### config.mk
export PLATFORM = asap7
export DESIGN_NAME = sobel_line_sched
export DESIGN_NICKNAME = d
export VERILOG_FILES = /design/src/rtl/video_pkg.sv /design/src/rtl/line_bank_rot.sv /design/src/rtl/sobel_line_sched.sv
export SDC_FILE = /design/constraint.sdc
export NUM_CORES = 1
export LEC_CHECK = 0
export BUFFER_PORTS_ARGS = -buffer_cell BUFx2_ASAP7_75t_R
export CORE_MARGIN = 2.5
export CORE_UTILIZATION = 37
export CORNER = WC
export CTS_CLUSTER_DIAMETER = 15
export DETAILED_ROUTE_END_ITERATION = 10
export PLACE_DENSITY = 0.6
export SYNTH_ARGS = -nofsm -noshare
export SYNTH_HDL_FRONTEND = slang
export SYNTH_HIERARCHICAL = 1
export SYNTH_MINIMUM_KEEP_SIZE = 0
export SYNTH_SLANG_ARGS = --single-unit
### constraint.sdc
# times in ps, capacitances in fF
create_clock -name video_clk -period 400 [get_ports video_clk]
set_clock_uncertainty 20 [all_clocks]
set_input_delay 120 -clock video_clk [delete_from_list [all_inputs] [get_ports video_clk]]
set_output_delay 120 -clock video_clk [all_outputs]
set_load 10 [all_outputs]
### src/rtl/video_pkg.sv
// -----------------------------------------------------------------------------
// video_pkg
// Shared definitions for the Sobel line scheduler.
//   - sched_state_e : scheduler FSM encoding (IDLE/FILL0/FILL1/RUN)
//   - NUM_BANKS     : number of line-buffer banks in the rotation (3)
//   - bank_mod_add  : (bank + step) mod NUM_BANKS for 2-bit bank indices
// -----------------------------------------------------------------------------
package video_pkg;

    typedef enum logic [1:0] {
        IDLE  = 2'd0,
        FILL0 = 2'd1,
        FILL1 = 2'd2,
        RUN   = 2'd3
    } sched_state_e;

    localparam logic [1:0] NUM_BANKS = 2'd3;

    // Modular add on bank indices; both operands are expected in 0..2.
    function automatic logic [1:0] bank_mod_add(input logic [1:0] bank,
                                                input logic [1:0] step);
        logic [2:0] sum;
        sum = {1'b0, bank} + {1'b0, step};
        if (sum >= {1'b0, NUM_BANKS}) begin
            sum = sum - {1'b0, NUM_BANKS};
        end else begin
            sum = sum;
        end
        return sum[1:0];
    endfunction

endpackage

### src/rtl/line_bank_rot.sv
// -----------------------------------------------------------------------------
// line_bank_rot
// Three-bank line-buffer rotation. The write bank advances once per completed
// line; the two read banks hold the previous two lines.
// Ports:
//   video_clk        : pixel clock, rising edge
//   rst              : asynchronous active-high reset
//   clear            : return the write bank to 0 (frame start)
//   advance          : step the write bank (end of a line)
//   wr_bank [1:0]    : bank currently being written (row N)
//   top_bank [1:0]   : bank holding row N-2, (wr_bank+1) mod 3
//   mid_bank [1:0]   : bank holding row N-1, (wr_bank+2) mod 3
// -----------------------------------------------------------------------------
module line_bank_rot
    import video_pkg::*;
(
    input  logic       video_clk,
    input  logic       rst,
    input  logic       clear,
    input  logic       advance,
    output logic [1:0] wr_bank,
    output logic [1:0] top_bank,
    output logic [1:0] mid_bank
);

    logic [1:0] bank_r;

    // Write-bank register: clear wins over advance
    always_ff @(posedge video_clk or posedge rst) begin
        if (rst) begin
            bank_r <= 2'd0;
        end else if (clear) begin
            bank_r <= 2'd0;
        end else if (advance) begin
            bank_r <= bank_mod_add(bank_r, 2'd1);
        end else begin
            bank_r <= bank_r;
        end
    end

    assign wr_bank  = bank_r;
    assign top_bank = bank_mod_add(bank_r, 2'd1);
    assign mid_bank = bank_mod_add(bank_r, 2'd2);

endmodule

### src/rtl/sobel_line_sched.sv
// -----------------------------------------------------------------------------
// sobel_line_sched
// Line-buffer scheduler for a 3x3 Sobel window. Tracks column/line position
// from vs/de, drives the line-buffer write port, selects the two read banks
// and flags when the 3x3 window is valid and when it touches a frame edge.
//
// Optional feature: define SOBEL_SCHED_LINE_CHECK_EN to enable line-length
// checking (sticky line_err, column saturation and write suppression on
// overlong lines). Without it, line_err is 0 and col wraps after H_SIZE-1.
//
// Parameters: H_SIZE (pixels/line), V_SIZE (lines/frame),
//             ADDR_W (column width, at least clog2(H_SIZE+1))
// Ports:
//   video_clk, rst        : pixel clock, asynchronous active-high reset
//   vs, de                : frame sync and pixel valid
//   wr_en/wr_bank/wr_addr : line-buffer write strobe, bank, column
//   rd_addr, top_bank, mid_bank : read column and banks for rows N-2 / N-1
//   win_valid, border     : window usable / window on a frame edge
//   frame_done            : one-cycle pulse at the end of a complete frame
//   line_err              : sticky line-length error
//   state                 : FSM state (debug)
// -----------------------------------------------------------------------------
module sobel_line_sched
    import video_pkg::*;
#(
    parameter int H_SIZE = 1024,
    parameter int V_SIZE = 768,
    parameter int ADDR_W = 11
) (
    input  logic              video_clk,
    input  logic              rst,
    input  logic              vs,
    input  logic              de,
    output logic              wr_en,
    output logic [1:0]        wr_bank,
    output logic [ADDR_W-1:0] wr_addr,
    output logic [ADDR_W-1:0] rd_addr,
    output logic [1:0]        top_bank,
    output logic [1:0]        mid_bank,
    output logic              win_valid,
    output logic              border,
    output logic              frame_done,
    output logic              line_err,
    output logic [1:0]        state
);

    localparam int                LINE_W   = $clog2(V_SIZE + 1);
    localparam logic [ADDR_W-1:0] COL_ZERO = {ADDR_W{1'b0}};
    localparam logic [ADDR_W-1:0] H_LAST   = ADDR_W'(H_SIZE - 1);
    localparam logic [LINE_W-1:0] V_LAST   = LINE_W'(V_SIZE - 1);
    localparam logic [LINE_W-1:0] LINE_TWO = LINE_W'(2);
`ifdef SOBEL_SCHED_LINE_CHECK_EN
    localparam logic [ADDR_W-1:0] H_FULL   = ADDR_W'(H_SIZE);
`endif

    sched_state_e      state_r;
    sched_state_e      state_nxt_s;
    logic              vs_r;
    logic              de_r;
    logic [ADDR_W-1:0] col_r;
    logic [ADDR_W-1:0] col_nxt_s;
    logic [LINE_W-1:0] line_r;

    logic              frame_start_s;
    logic              de_fall_s;
    logic              active_s;
    logic              run_s;
    logic              pix_s;
    logic              line_adv_s;
    logic              last_line_s;
    logic              frame_end_s;
    logic              overrun_s;
    logic              wr_en_nxt_s;
    logic              win_nxt_s;
    logic              border_nxt_s;

    logic              wr_en_r;
    logic [ADDR_W-1:0] wr_addr_r;
    logic [ADDR_W-1:0] rd_addr_r;
    logic              win_valid_r;
    logic              border_r;
    logic              frame_done_r;

    // Edge-detect registers for vs and de
    always_ff @(posedge video_clk or posedge rst) begin
        if (rst) begin
            vs_r <= 1'b0;
            de_r <= 1'b0;
        end else begin
            vs_r <= vs;
            de_r <= de;
        end
    end

    assign frame_start_s = vs & ~vs_r;
    assign de_fall_s     = de_r & ~de;
    // A frame start on the same cycle as a de fall aborts the line instead of completing it
    assign line_adv_s    = de_fall_s & active_s & ~frame_start_s;
    assign last_line_s   = (line_r == V_LAST);
    assign frame_end_s   = run_s & line_adv_s & last_line_s;
    assign pix_s         = de & active_s;

    // FSM state register
    always_ff @(posedge video_clk or posedge rst) begin
        if (rst) begin
            state_r <= IDLE;
        end else begin
            state_r <= state_nxt_s;
        end
    end

    // FSM next state: frame start from any state, otherwise advance per completed line
    always_comb begin
        state_nxt_s = state_r;
        if (frame_start_s) begin
            state_nxt_s = FILL0;
        end else if (line_adv_s) begin
            case (state_r)
                FILL0:   state_nxt_s = FILL1;
                FILL1:   state_nxt_s = RUN;
                RUN:     state_nxt_s = last_line_s ? IDLE : RUN;
                default: state_nxt_s = state_r;
            endcase
        end else begin
            state_nxt_s = state_r;
        end
    end

    // FSM output decode
    always_comb begin
        active_s = (state_r != IDLE);
        run_s    = (state_r == RUN);
    end

    // Overlong-pixel detection (only meaningful with line checking)
    always_comb begin
`ifdef SOBEL_SCHED_LINE_CHECK_EN
        overrun_s = pix_s & (col_r == H_FULL);
`else
        overrun_s = 1'b0;
`endif
    end

    // Column next value: cleared at line end / frame start, saturates or wraps at the line end
    always_comb begin
        col_nxt_s = col_r;
        if (frame_start_s || line_adv_s) begin
            col_nxt_s = COL_ZERO;
        end else if (pix_s) begin
`ifdef SOBEL_SCHED_LINE_CHECK_EN
            if (overrun_s) begin
                col_nxt_s = col_r;
            end else begin
                col_nxt_s = col_r + ADDR_W'(1);
            end
`else
            if (col_r == H_LAST) begin
                col_nxt_s = COL_ZERO;
            end else begin
                col_nxt_s = col_r + ADDR_W'(1);
            end
`endif
        end else begin
            col_nxt_s = col_r;
        end
    end

    // Column and line position counters
    always_ff @(posedge video_clk or posedge rst) begin
        if (rst) begin
            col_r  <= COL_ZERO;
            line_r <= {LINE_W{1'b0}};
        end else begin
            col_r <= col_nxt_s;
            if (frame_start_s) begin
                line_r <= {LINE_W{1'b0}};
            end else if (line_adv_s) begin
                line_r <= line_r + LINE_W'(1);
            end else begin
                line_r <= line_r;
            end
        end
    end

    // Window qualifiers computed from the pre-increment column, registered with wr_en
    always_comb begin
        wr_en_nxt_s  = pix_s & ~overrun_s;
        win_nxt_s    = wr_en_nxt_s & run_s;
        border_nxt_s = win_nxt_s & ((col_r == COL_ZERO) || (col_r == H_LAST) ||
                                    (line_r == LINE_TWO));
    end

    // Registered write/read port and status outputs
    always_ff @(posedge video_clk or posedge rst) begin
        if (rst) begin
            wr_en_r      <= 1'b0;
            wr_addr_r    <= COL_ZERO;
            rd_addr_r    <= COL_ZERO;
            win_valid_r  <= 1'b0;
            border_r     <= 1'b0;
            frame_done_r <= 1'b0;
        end else begin
            wr_en_r      <= wr_en_nxt_s;
            wr_addr_r    <= col_r;
            rd_addr_r    <= col_r;
            win_valid_r  <= win_nxt_s;
            border_r     <= border_nxt_s;
            frame_done_r <= frame_end_s;
        end
    end

`ifdef SOBEL_SCHED_LINE_CHECK_EN
    logic short_s;
    logic line_err_r;

    assign short_s = line_adv_s & (col_r != H_FULL);

    // Sticky line-length error, cleared only by a new frame
    always_ff @(posedge video_clk or posedge rst) begin
        if (rst) begin
            line_err_r <= 1'b0;
        end else if (frame_start_s) begin
            line_err_r <= 1'b0;
        end else if (overrun_s || short_s) begin
            line_err_r <= 1'b1;
        end else begin
            line_err_r <= line_err_r;
        end
    end

    assign line_err = line_err_r;
`else
    assign line_err = 1'b0;
`endif

    line_bank_rot u_bank_rot (
        .video_clk (video_clk),
        .rst       (rst),
        .clear     (frame_start_s),
        .advance   (line_adv_s),
        .wr_bank   (wr_bank),
        .top_bank  (top_bank),
        .mid_bank  (mid_bank)
    );

    assign wr_en      = wr_en_r;
    assign wr_addr    = wr_addr_r;
    assign rd_addr    = rd_addr_r;
    assign win_valid  = win_valid_r;
    assign border     = border_r;
    assign frame_done = frame_done_r;
    assign state      = state_r;

endmodule

==> Word level (Yosys, flattened, before mapping) <==
Cells that the tools add are included.
{ "op_classes": {"mux": 13, "magnitude_cmp": 2, "bitwise_logic": 12, "n_reduce_logical": 9, "n_eq_ne": 6, "multipliers": 0, "add_sub_neg": 6, "n_div": 0, "n_shift": 0} }
{ "op_table": {"columns": ["op", "count"], "rows": [
  ["$mux 11", 3],
  ["$mux 10", 2],
  ["$mux 2", 7],
  ["$add 11x1->11 const B", 1],
  ["$eq 11x10->1 const B", 1],
  ["$logic_not 11->1", 1],
  ["$add 10x1->10 const B", 1],
  ["$eq 10x10->1 const B", 1],
  ["$eq 10x2->1 const B", 1],
  ["$and 1x1->1", 9],
  ["$ge 3x2->1 const B", 2],
  ["$pmux 2 s3", 1],
  ["$reduce_bool 2->1", 3],
  ["$eq 2x2->1 const B", 2],
  ["$reduce_bool 4->1", 1],
  ["$sub 2x2->2 const B", 2],
  ["$add 2x1->3 const B", 1],
  ["$add 2x2->3 const B", 1],
  ["$logic_or 1x1->1", 3],
  ["$not 1->1", 3],
  ["$eq 2x1->1 const B", 1],
  ["$reduce_and 2->1", 1]
]} }
{ "totals": {"rom_bits": 0, "elab_cells": 59, "latch_bits": 0, "regBits": 42, "mem_bits_rw": 0, "input_bits": 4, "n_memories": 0, "out_inout_bits": 35} }

==> Logic depth before layout (Yosys ltp) <==
Gate-level depths: netlist (run 1).
{ "logic_depth": {"word_depth": 6, "mapped_depth": 7, "ltp_nobuf": 6} }

==> Hierarchy <==
The synthesis (run 1) kept the hierarchy.
{ "by_module_without_submodules": {"columns": ["module", "area_each_um2", "cells_per_inst", "seq_area_each_um2", "n_inst"], "rows": [
  ["sobel_line_sched", 27.119, 182, 15.163, 1],
  ["line_bank_rot", 2.114, 16, 0.758, 1]
]} }

==> Worst setup path after synthesis (run 1) <==
OpenSTA, ideal clock, no wires.
{ "synth_path": {"path_type": "reg-to-output", "from": "reg u_bank_rot.bank_r[1], in the netlist u_bank_rot/wr_bank[1]", "to": "out top_bank[0]", "required_ps": 260.0, "arrival_time_ps": 352.6, "path_stages_with_launch": 5, "n_path_buf": 1, "path_slack_ps": -92.6, "path_cell_list": "DFFASRHQNx1 > INVx2 > AND2x4 > NOR2x2 > BUFx2"} }
{ "synth_between": {"elab_chain_cells": 3} }
{ "synth_lines": {"columns": ["element", "line", "text"], "rows": [
  ["start: declaration", "line_bank_rot.sv:26", "logic [1:0] bank_r;"],
  ["start signal: assignment", "line_bank_rot.sv:35", "bank_r <= bank_mod_add(bank_r, 2'd1);"],
  ["start signal: assignment", "line_bank_rot.sv:37", "bank_r <= bank_r;"],
  ["$add 2x1->3", "video_pkg.sv:23", "sum = {1'b0, bank} + {1'b0, step};"],
  ["$ge 3x2->1", "video_pkg.sv:24", "if (sum >= {1'b0, NUM_BANKS}) begin"],
  ["$mux 2", "video_pkg.sv:24", null],
  ["end: declaration", "sobel_line_sched.sv:38", "output logic [1:0] top_bank,"]
]} }
Every way passes these cells.

==> Worst setup path after layout (run 1) <==
Ends and elaborated chain as after synthesis.

==> results of run 1 <==
worst register-to-register path: stages (launching register included):
cell	delay (ps)
DFFASRHQNx1	119
BUFx3	46
AO211x2	50
OR3x1	61
XOR2x2	54
AND2x2	27
registers in the layout, indices dropped and copies added (netlist names):
register	cells
rd_addr	11
frame_done	1
col_r	11
win_valid	1
de_r	1
u_bank_rot/wr_bank	2
vs_r	1
border	1
wr_en	1
line_r	10
state	2
layer usage:
| metal | wire, microns | share of wire (%) |
|---|---|---|
| M2 | 208 | 38 |
| M3 | 273 | 50 |
| M4 | 50 | 9.1 |
| M5 | 17 | 3.1 |
| M6 | 0 | 0 |
| M7 | 0 | 0 |
metrics by stage:
step | hold WS, ps | setup TNS [ps]
6_report | 7.51 | -304
4_1_cts | 5.27 | -341
2_1_floorplan | 55.0 | -111
5_1_grt | 1.73 | -550
3_3_place_gp | 61.0 | 0
3_5_place_dp | 62.0 | -3.55
cell type report:
type,instances,area (sq um),share of cell area (%)
Sequential cell,42,15.9,38.9
Multi-Input combinational cell,94,10.0,24.5
Timing Repair Buffer,82,8.41,20.6
Inverter,38,1.94,4.74
Tie cell,43,1.88,4.60
Tap cell,64,1.87,4.56
Clock inverter,3,0.496,1.21
Clock buffer,5,0.365,0.891
how the worst max path moves through the flow:
stage,to,slack [ps],cells past startpoint,startpoint
6_report,top_bank[0],-65,4,u_bank_rot/wr_bank[1]$_DFFE_PP0P_
5_1_grt,top_bank[0],-79,4,u_bank_rot/wr_bank[0]$_DFFE_PP0P_
4_1_cts,mid_bank[1],-68,4,u_bank_rot/wr_bank[1]$_DFFE_PP0P_
3_5_place_dp,line_r[4]$_DFFE_PP0P_,-2,6,de
3_3_place_gp,line_r[2]$_DFFE_PP0P_,3,6,de
2_1_floorplan,top_bank[0],-62,4,u_bank_rot/wr_bank[0]$_DFFE_PP0P_
power groups by stage:
stage	Combinational, mW	Clock (mW)	Sequential (mW)
after detailed placement	0.0749	0	0.0743
after CTS	0.0842	0.0503	0.0717
after global routing	0.0917	0.0533	0.0722
final	0.0881	0.0491	0.0718
after floorplan	0.0595	0	0.0761
after global placement	0.0747	0	0.0743
cells in the final DEF, fill, tap and decap left out, types with 2 or more instances in the layout:
cell         instances
BUFx2               46
OAI21x1              7
AND2x2               6
XOR2x2               2
OA21x2               3
XNOR2x1              3
OR4x2                2
OR5x1                3
OR2x2                4
INVx3                3
AO32x1               2
BUFx3                9
AND4x1               2
AND3x1              15
NAND2x1             10
TIEHIx1             42
NOR2x1               4
INVx4                2
OA211x2              2
OR3x1               10
OR4x1                6
INVx2               13
INVx1               22
DFFASRHQNx1         42
BUFx6f              31
NOR2x2               2
AND2x6               2
cells by family after synthesis:
logic type / Yosys count
flip-flops: 42
buffers and inverters: 59
AND/OR/NAND/NOR: 71
other: 3
XOR/XNOR: 6
AO/OA/AOI/OAI: 17
repair_timing:
item,in CTS,in global routing
setup endpoints to repair,36,43
gates resized for setup,63,46
gates cloned,0,0
hold buffers,0,1
pin swaps,6,11
setup buffers,6,9
hold endpoints to repair,0,1
==> metrics.txt, run 1 <==
maximum net fanout on the critical path=3; CP startpoint kind=flip-flop; Clock Latency Late Sink=84 ps; status=complete, but fails checks; worst min path class=primary input to async pin; ys flop type=DFFASRHQNx1; synthesis warning total=33; clk root buf=BUFx2; H-tree levels=2; M2 track demand over resource=7.66%; fin util=a little over half; non-filler cells, final=371; LEAKAGE=537 nW; CTS buffer count=5; Switch Pwr=about 0.092 mW; syn_area_per_cell=0.148 sq um; Peak Freq=2.15 GHz; Die Area=193 sq um; initial DRC count=62; Routed WL=549 microns; Crit path arrival time=~330 ps; Peak VDD IR=2350 uV; FF-to-FF path depth=5; final instance area=40.9 sq um; RSZ-0062 raised after global routing=yes; global route overflow=0; simple-gate share of the synthesized area=a little under a quarter; Clk pwr share=23.5%; DRC Markers=0; most frequent cell after synthesis=DFFASRHQNx1; Final WS setup=-65.1 ps; Setup Slack @ Placement=-2.39 ps; drt pass-1 iters=2; Crit path max-delay family=flip-flops; Gate power share=42.1%; post-DP HPWL=436 microns; cells after synthesis=slightly below 200; adder-cell share of the synthesized area=0%; R2R setup slack=-0.5 ps; Final nets=310; crit path cell chain=INVx3 -> AND2x6 -> NOR2x2 -> BUFx6f; Area contributors post-synth=DFFASRHQNx1, INVx1, BUFx2, AND3x1, NAND2x1; critical path's largest stage delay=127 ps; synthesized cell area=29.2 sq um; clock sink count=42; Clock Pin Slew Worst Setup and Hold Paths=between 60 and 70 ps; vias in the first global route=1831; Seq pwr share=34.4%; WL per Instance=around 1.5 microns; Total GRT Usage=3.52%; Hold Vio Cnt, Final=0; Internal Power=0.117 mW; Synth Register Bits=42; crit path kind=flip-flop to output port; combinational family with the most area after synthesis=simple AND/OR/NAND/NOR gates; Compound-Gate Fraction of Synth Area=7.13%; Via Count=a little over 2k; # Max-Cap Violations=0; crit share post-route=116%; Clock Tree Buf Depth=2; Sw Share=43.9%; DRT antenna net count=0; # setup viols final=7; Post-synth top cells=DFFASRHQNx1, INVx1, BUFx2, AND3x1; ant diodes=0; RR Endpoint=line_r[6]$_DFFE_PP0P_; pin count of the biggest net entering global routing=21; Critical-path top delay cell=DFFASRHQNx1; I/O Buffers=37; fill count=396; Area after DPL=36.3 sq um; die width=roughly 14 microns; Slew @ Worst Pin=roughly 140 ps; Site Rows=32; Final GP Congestion=between 0.5 and 0.6; register area share after synthesis=54.5%; clock tree from TritonCTS=done; number of distinct library cells after synthesis=35; Placed Cells incl. Taps=347; GR Util M3=6.76%; post-synth top area share=54.5%; dominant cell type by area after synthesis=DFFASRHQNx1; routing usage on M4=1.69%; asr flop ratio synth=100%; first-pass GRT wire length=902 microns; core footprint=76.0 sq um; io pins=39; Setup crit end kind=output port; area grow syn2layout=39.9%; critical path buffer and inverter count=2; GRT busiest layer=M2; failing checks=negative setup slack; Slew Limit Headroom=56.3%; Pwr Total=0.209 mW; Die Span Y=13.9 microns; xor/xnor share of the synthesized area=3.44%; power per cell area=5110 nW/um^2; Slew Limit Fails=0; Final min period=between 400 and 500 ps; r2r startpoint=state[0]$_DFFE_PP0P_; Starting Density=38.4%; share of cells above drive strength 1=between 40% and 50%; Crit path required time=260 ps; vias per cell=5.54
Power figures use the tool's default switching activity.
==> run 2, diff against run 1 <==
Settings changed: REMOVE_ABC_BUFFERS set to 1.
==> metrics.txt, run 2 (synthesis results as in run 1) <==
Peak Freq=2.20 GHz; status=complete, but fails checks; GRT busiest layer=M2; Starting Density=about two fifths; share of cells above drive strength 1=between 40 and 50%; # setup viols final=8; critical path buffer and inverter count=2; fin util=between 50% and 60%; critical path's largest stage delay=124 ps; first-pass GRT wire length=about 900 microns; ant diodes=0; clock tree from TritonCTS=done; Final GP Congestion=0.574; Via Count=roughly 2k; H-tree levels=2; crit share post-route=114%; crit path kind=flip-flop to output port; DRT antenna net count=0; Hold Vio Cnt, Final=0; io pins=39; pin count of the biggest net entering global routing=19; Final nets=304; drt pass-1 iters=4; Slew Limit Headroom=62.6%; Total GRT Usage=3.54%; Clock Latency Late Sink=80 ps; post-DP HPWL=437 microns; core footprint=76.0 sq um; Peak VDD IR=1700 uV; Setup crit end kind=output port; failing checks=negative setup slack; Final WS setup=-54.1 ps; crit path cell chain=INVx3 -> AND2x4 -> NOR2x2 -> BUFx6f; Die Area=193 sq um; M2 track demand over resource=7.59%; Site Rows=32; Crit path required time=260 ps; Setup Slack @ Placement=-9.79 ps; global route overflow=0; # Max-Cap Violations=0; CTS buffer count=5; Clock Tree Buf Depth=2; RSZ-0062 raised after global routing=yes; Critical-path top delay cell=DFFASRHQNx1; Pwr Total=between 0.2 and 0.25 mW; power per cell area=5220 nW/um^2; Die Span Y=roughly 14 microns; fill count=399; initial DRC count=45; routing usage on M4=1.34%; GR Util M3=7.03%; clk root buf=BUFx2; vias in the first global route=1811; worst min path class=primary input to flip-flop; LEAKAGE=498 nW; I/O Buffers=37; area grow syn2layout=35.7%; die width=13.9 microns; commonest cells after routing, fill and taps aside=DFFASRHQNx1, TIEHIx1, BUFx2; Hold-fix buffers, CTS=0; Routed WL=around 560 microns; maximum net fanout on the critical path=3; Crit path arrival time=314 ps; Clock Pin Slew Worst Setup and Hold Paths=57 ps; Final min period=454 ps; DRC Markers=0; WL per Instance=1.53 microns; Crit path max-delay family=flip-flops; vias per cell=5.47; clock sink count=42; CP startpoint kind=flip-flop; Slew Limit Fails=0; Slew @ Worst Pin=120 ps
run 2: cell types whose count changed in the layout (fill, tap and decap cells not counted), sizes merged:
cell and delta:
BUF -5, INV -1, CKINVDC -1
run 2: stage by stage:
| stage | hold WS [ps] | cell area, sq um | setup TNS, ps | std cells |
|---|---|---|---|---|
| 3_5_place_dp | 60.6 | 36.1 | -35.7 | 345 |
| 2_1_floorplan | 55.0 | 29.4 | -167 | 217 |
| 4_1_cts | 10.1 | 37.8 | -253 | 358 |
| 5_1_grt | 6.29 | 39.7 | -394 | 364 |
| 3_3_place_gp | 59.3 | 36.1 | -15.4 | 345 |
| 6_report | 13.3 | 39.7 | -249 | 364 |
run 2: repair_timing:
| action | in CTS | in global routing |
|---|---|---|
| cloned | 0 | 0 |
| setup buffers | 6 | 6 |
| gates resized for setup | 39 | 55 |
| pin swaps | 4 | 9 |
| setup endpoints to repair | 28 | 41 |
| endpoints found under the hold margin | 0 | 0 |
run 2: metal layers:
layer / wire length, microns / vias to the layer above
M1: - / 776
M5: 18 / 0
M2: 216 / 1097
M3: 279 / 93
M4: 43 / 24
M7: 0 / -
M6: 0 / 0
run 2: final timing paths:
| check | from | end | slack (ps) | cells after the start |
|---|---|---|---|---|
| setup / recovery | u_bank_rot/wr_bank[0]$_DFFE_PP0P_ | mid_bank[1] | -54 | 4 |
| hold / removal | vs | vs_r$_DFF_PP0_ | 13 | 1 |
| setup reg to reg | state[0]$_DFFE_PP0P_ | line_r[4]$_DFFE_PP0P_ | -0.7 | 6 |
| hold reg to reg | col_r[10]$_DFFE_PP0P_ | rd_addr[10]$_DFF_PP0_ | 58 | 1 |
| max in group asynchronous | rst | line_r[4]$_DFFE_PP0P_ | 210 | 3 |
| min in group asynchronous | rst | u_bank_rot/wr_bank[0]$_DFFE_PP0P_ | 17 | 2 |
run 2: final cells by class:
cell class | instances | area (sq um) | area share (%)
clock buffers | 6 | 0.539 | 1.36
clock inverters | 1 | 0.0729 | 0.184
inverters | 38 | 1.85 | 4.67
multi-input cells | 94 | 9.91 | 25.0
flip-flops and latches | 42 | 15.9 | 40.1
well taps | 64 | 1.87 | 4.71
tie cells | 43 | 1.88 | 4.74
repair buffers | 76 | 7.61 | 19.2
run 2: report_power, final:
part	internal [mW]	total, mW	leakage (nW)	switching (mW)
logic	0.0341	0.0880	408	0.0534
registers	0.0679	0.0717	81.3	0.00371
clock network	0.0175	0.0472	9.08	0.0297
total	0.120	0.207	498	0.0869
==> run 3, diff against run 2 <==
Settings changed: BUFFER_PORTS_ARGS -buffer_cell BUFx2_ASAP7_75t_R to unset, DONT_BUFFER_PORTS set to 1, PLACE_DENSITY 0.6 to 0.55.
==> metrics.txt, run 3 (synthesis results as in run 1) <==
fin util=around 50%; Die Span Y=13.9 microns; Setup Slack @ Placement=around 5.6 ps; I/O Buffers=0; Seq pwr share=33.2%; die width=13.9 microns; DRT antenna net count=0; LEAKAGE=444 nW; Clk pwr share=a little over a quarter; CP startpoint kind=flip-flop; global route overflow=0; Site Rows=32; DRC Markers=0; commonest cells after routing, fill and taps aside=DFFASRHQNx1, TIEHIx1, BUFx2; Sw Share=40.6%; pin count of the biggest net entering global routing=27; Routed WL=515 microns; Crit path arrival time=318 ps; RSZ-0062 raised after global routing=yes; final instance area=between 30 and 40 sq um; Gate power share=about 40%; Clock Pin Slew Worst Setup and Hold Paths=between 60 and 70 ps; power per cell area=5620 nW/um^2; Crit path required time=260 ps; Clock Latency Late Sink=82 ps; drt pass-1 iters=2; Die Area=193 sq um; failing checks=negative setup slack; area grow syn2layout=31.4%; # setup viols final=8; Clock Tree Buf Depth=2; core footprint=roughly 76 sq um; Setup crit end kind=output port; io pins=39; fill count=410; Final GP Congestion=0.534; Pwr Total=0.216 mW; Final WS setup=-58.5 ps; ant diodes=0; # Max-Cap Violations=0; status=complete, but fails checks; Starting Density=38.4%; clk root buf=BUFx2; crit share post-route=115%; first-pass GRT wire length=840 microns; Final min period=458 ps; Peak VDD IR=1850 uV; crit path kind=flip-flop to output port; clock sink count=42; vias per cell=5.51; Via Count=1927; vias in the first global route=1746; Switch Pwr=0.0876 mW; Slew @ Worst Pin=99.8 ps; worst min path class=primary input to flip-flop; maximum net fanout on the critical path=3; Slew Limit Headroom=roughly 69%; Peak Freq=2.18 GHz; Slew Limit Fails=0; Area after DPL=about 34 sq um; R2R setup slack=-0.05 ps; Placed Cells incl. Taps=320; CTS buffer count=5; clock tree from TritonCTS=done; non-filler cells, final=350; share of cells above drive strength 1=between 30% and 40%; Total GRT Usage=3.31%; initial DRC count=69; Internal Power=0.128 mW; post-DP HPWL=393 microns; Hold Vio Cnt, Final=0; H-tree levels=2; Final nets=approximately 290; WL per Instance=1.47 microns
-- run 3: path summary, 6_finish.rpt --
kind                                                   start                                end  cells past startpoint
setup / recovery           u_bank_rot/wr_bank[0]$_DFFE_PP0P_                        top_bank[0]                      4
hold / removal                                            de                win_valid$_DFF_PP0_                      1
setup reg to reg                        col_r[4]$_DFFE_PP0P_               col_r[9]$_DFFE_PP0P_                      4
hold reg to reg                        col_r[10]$_DFFE_PP0P_              rd_addr[10]$_DFF_PP0_                      1
max in group asynchronous                                rst               rd_addr[4]$_DFF_PP0_                      3
min in group asynchronous                                rst  u_bank_rot/wr_bank[0]$_DFFE_PP0P_                      2
-- run 3: area by class of cell --
class,count,area (sq um),share of cell area (%)
clock inverters,1,0.0875,0.228
inverters,38,1.79,4.67
multi-input cells,95,10.1,26.3
tie cells,43,1.88,4.90
well taps,64,1.87,4.86
flip-flops and latches,42,15.9,41.5
clock buffers,7,0.744,1.94
repair buffers,60,6.02,15.7
-- run 3: repair_timing --
action                                  CTS  global route
setup buffers                             9             7
endpoints found under the hold margin    10             2
endpoints found under the setup margin   36            39
pin swaps                                 2             8
gates cloned                              0             1
resized for setup                        54            16
hold buffers                              3             2
-- run 3: through the flow --
step	hold slack, ps	TNS, ps
floorplan	55.0	-167
detailed placement	62.7	0
global placement	60.9	0
finish	10.8	-299
CTS	3.89	-292
global route	2.79	-501
-- run 3: power by group through the flow --
stage          Clock (mW)  Sequential, mW  Combinational [mW]
5_1_grt            0.0616          0.0720              0.0905
4_1_cts            0.0587          0.0715              0.0807
2_1_floorplan           0          0.0766              0.0534
3_3_place_gp            0          0.0744              0.0697
3_5_place_dp            0          0.0744              0.0699
6_report           0.0572          0.0717              0.0869
-- run 3: layer usage --
| metal | global-route usage (%) | up-vias | routed length [microns] |
|---|---|---|---|
| M1 | - | 749 | - |
| M2 | 7.54 | 1064 | 215 |
| M3 | 6.11 | 88 | 240 |
| M4 | 1.08 | 26 | 40 |
| M5 | 1.51 | 0 | 19 |
| M6 | 0 | 0 | 0 |
| M7 | 0 | - | 0 |
-- run 3: worst max-delay path: stages, from the launching register on --
cell and delay (ps):
DFFASRHQNx1 125, INVx3 21, AND2x4 32, NOR2x2 19, BUFx12f 35
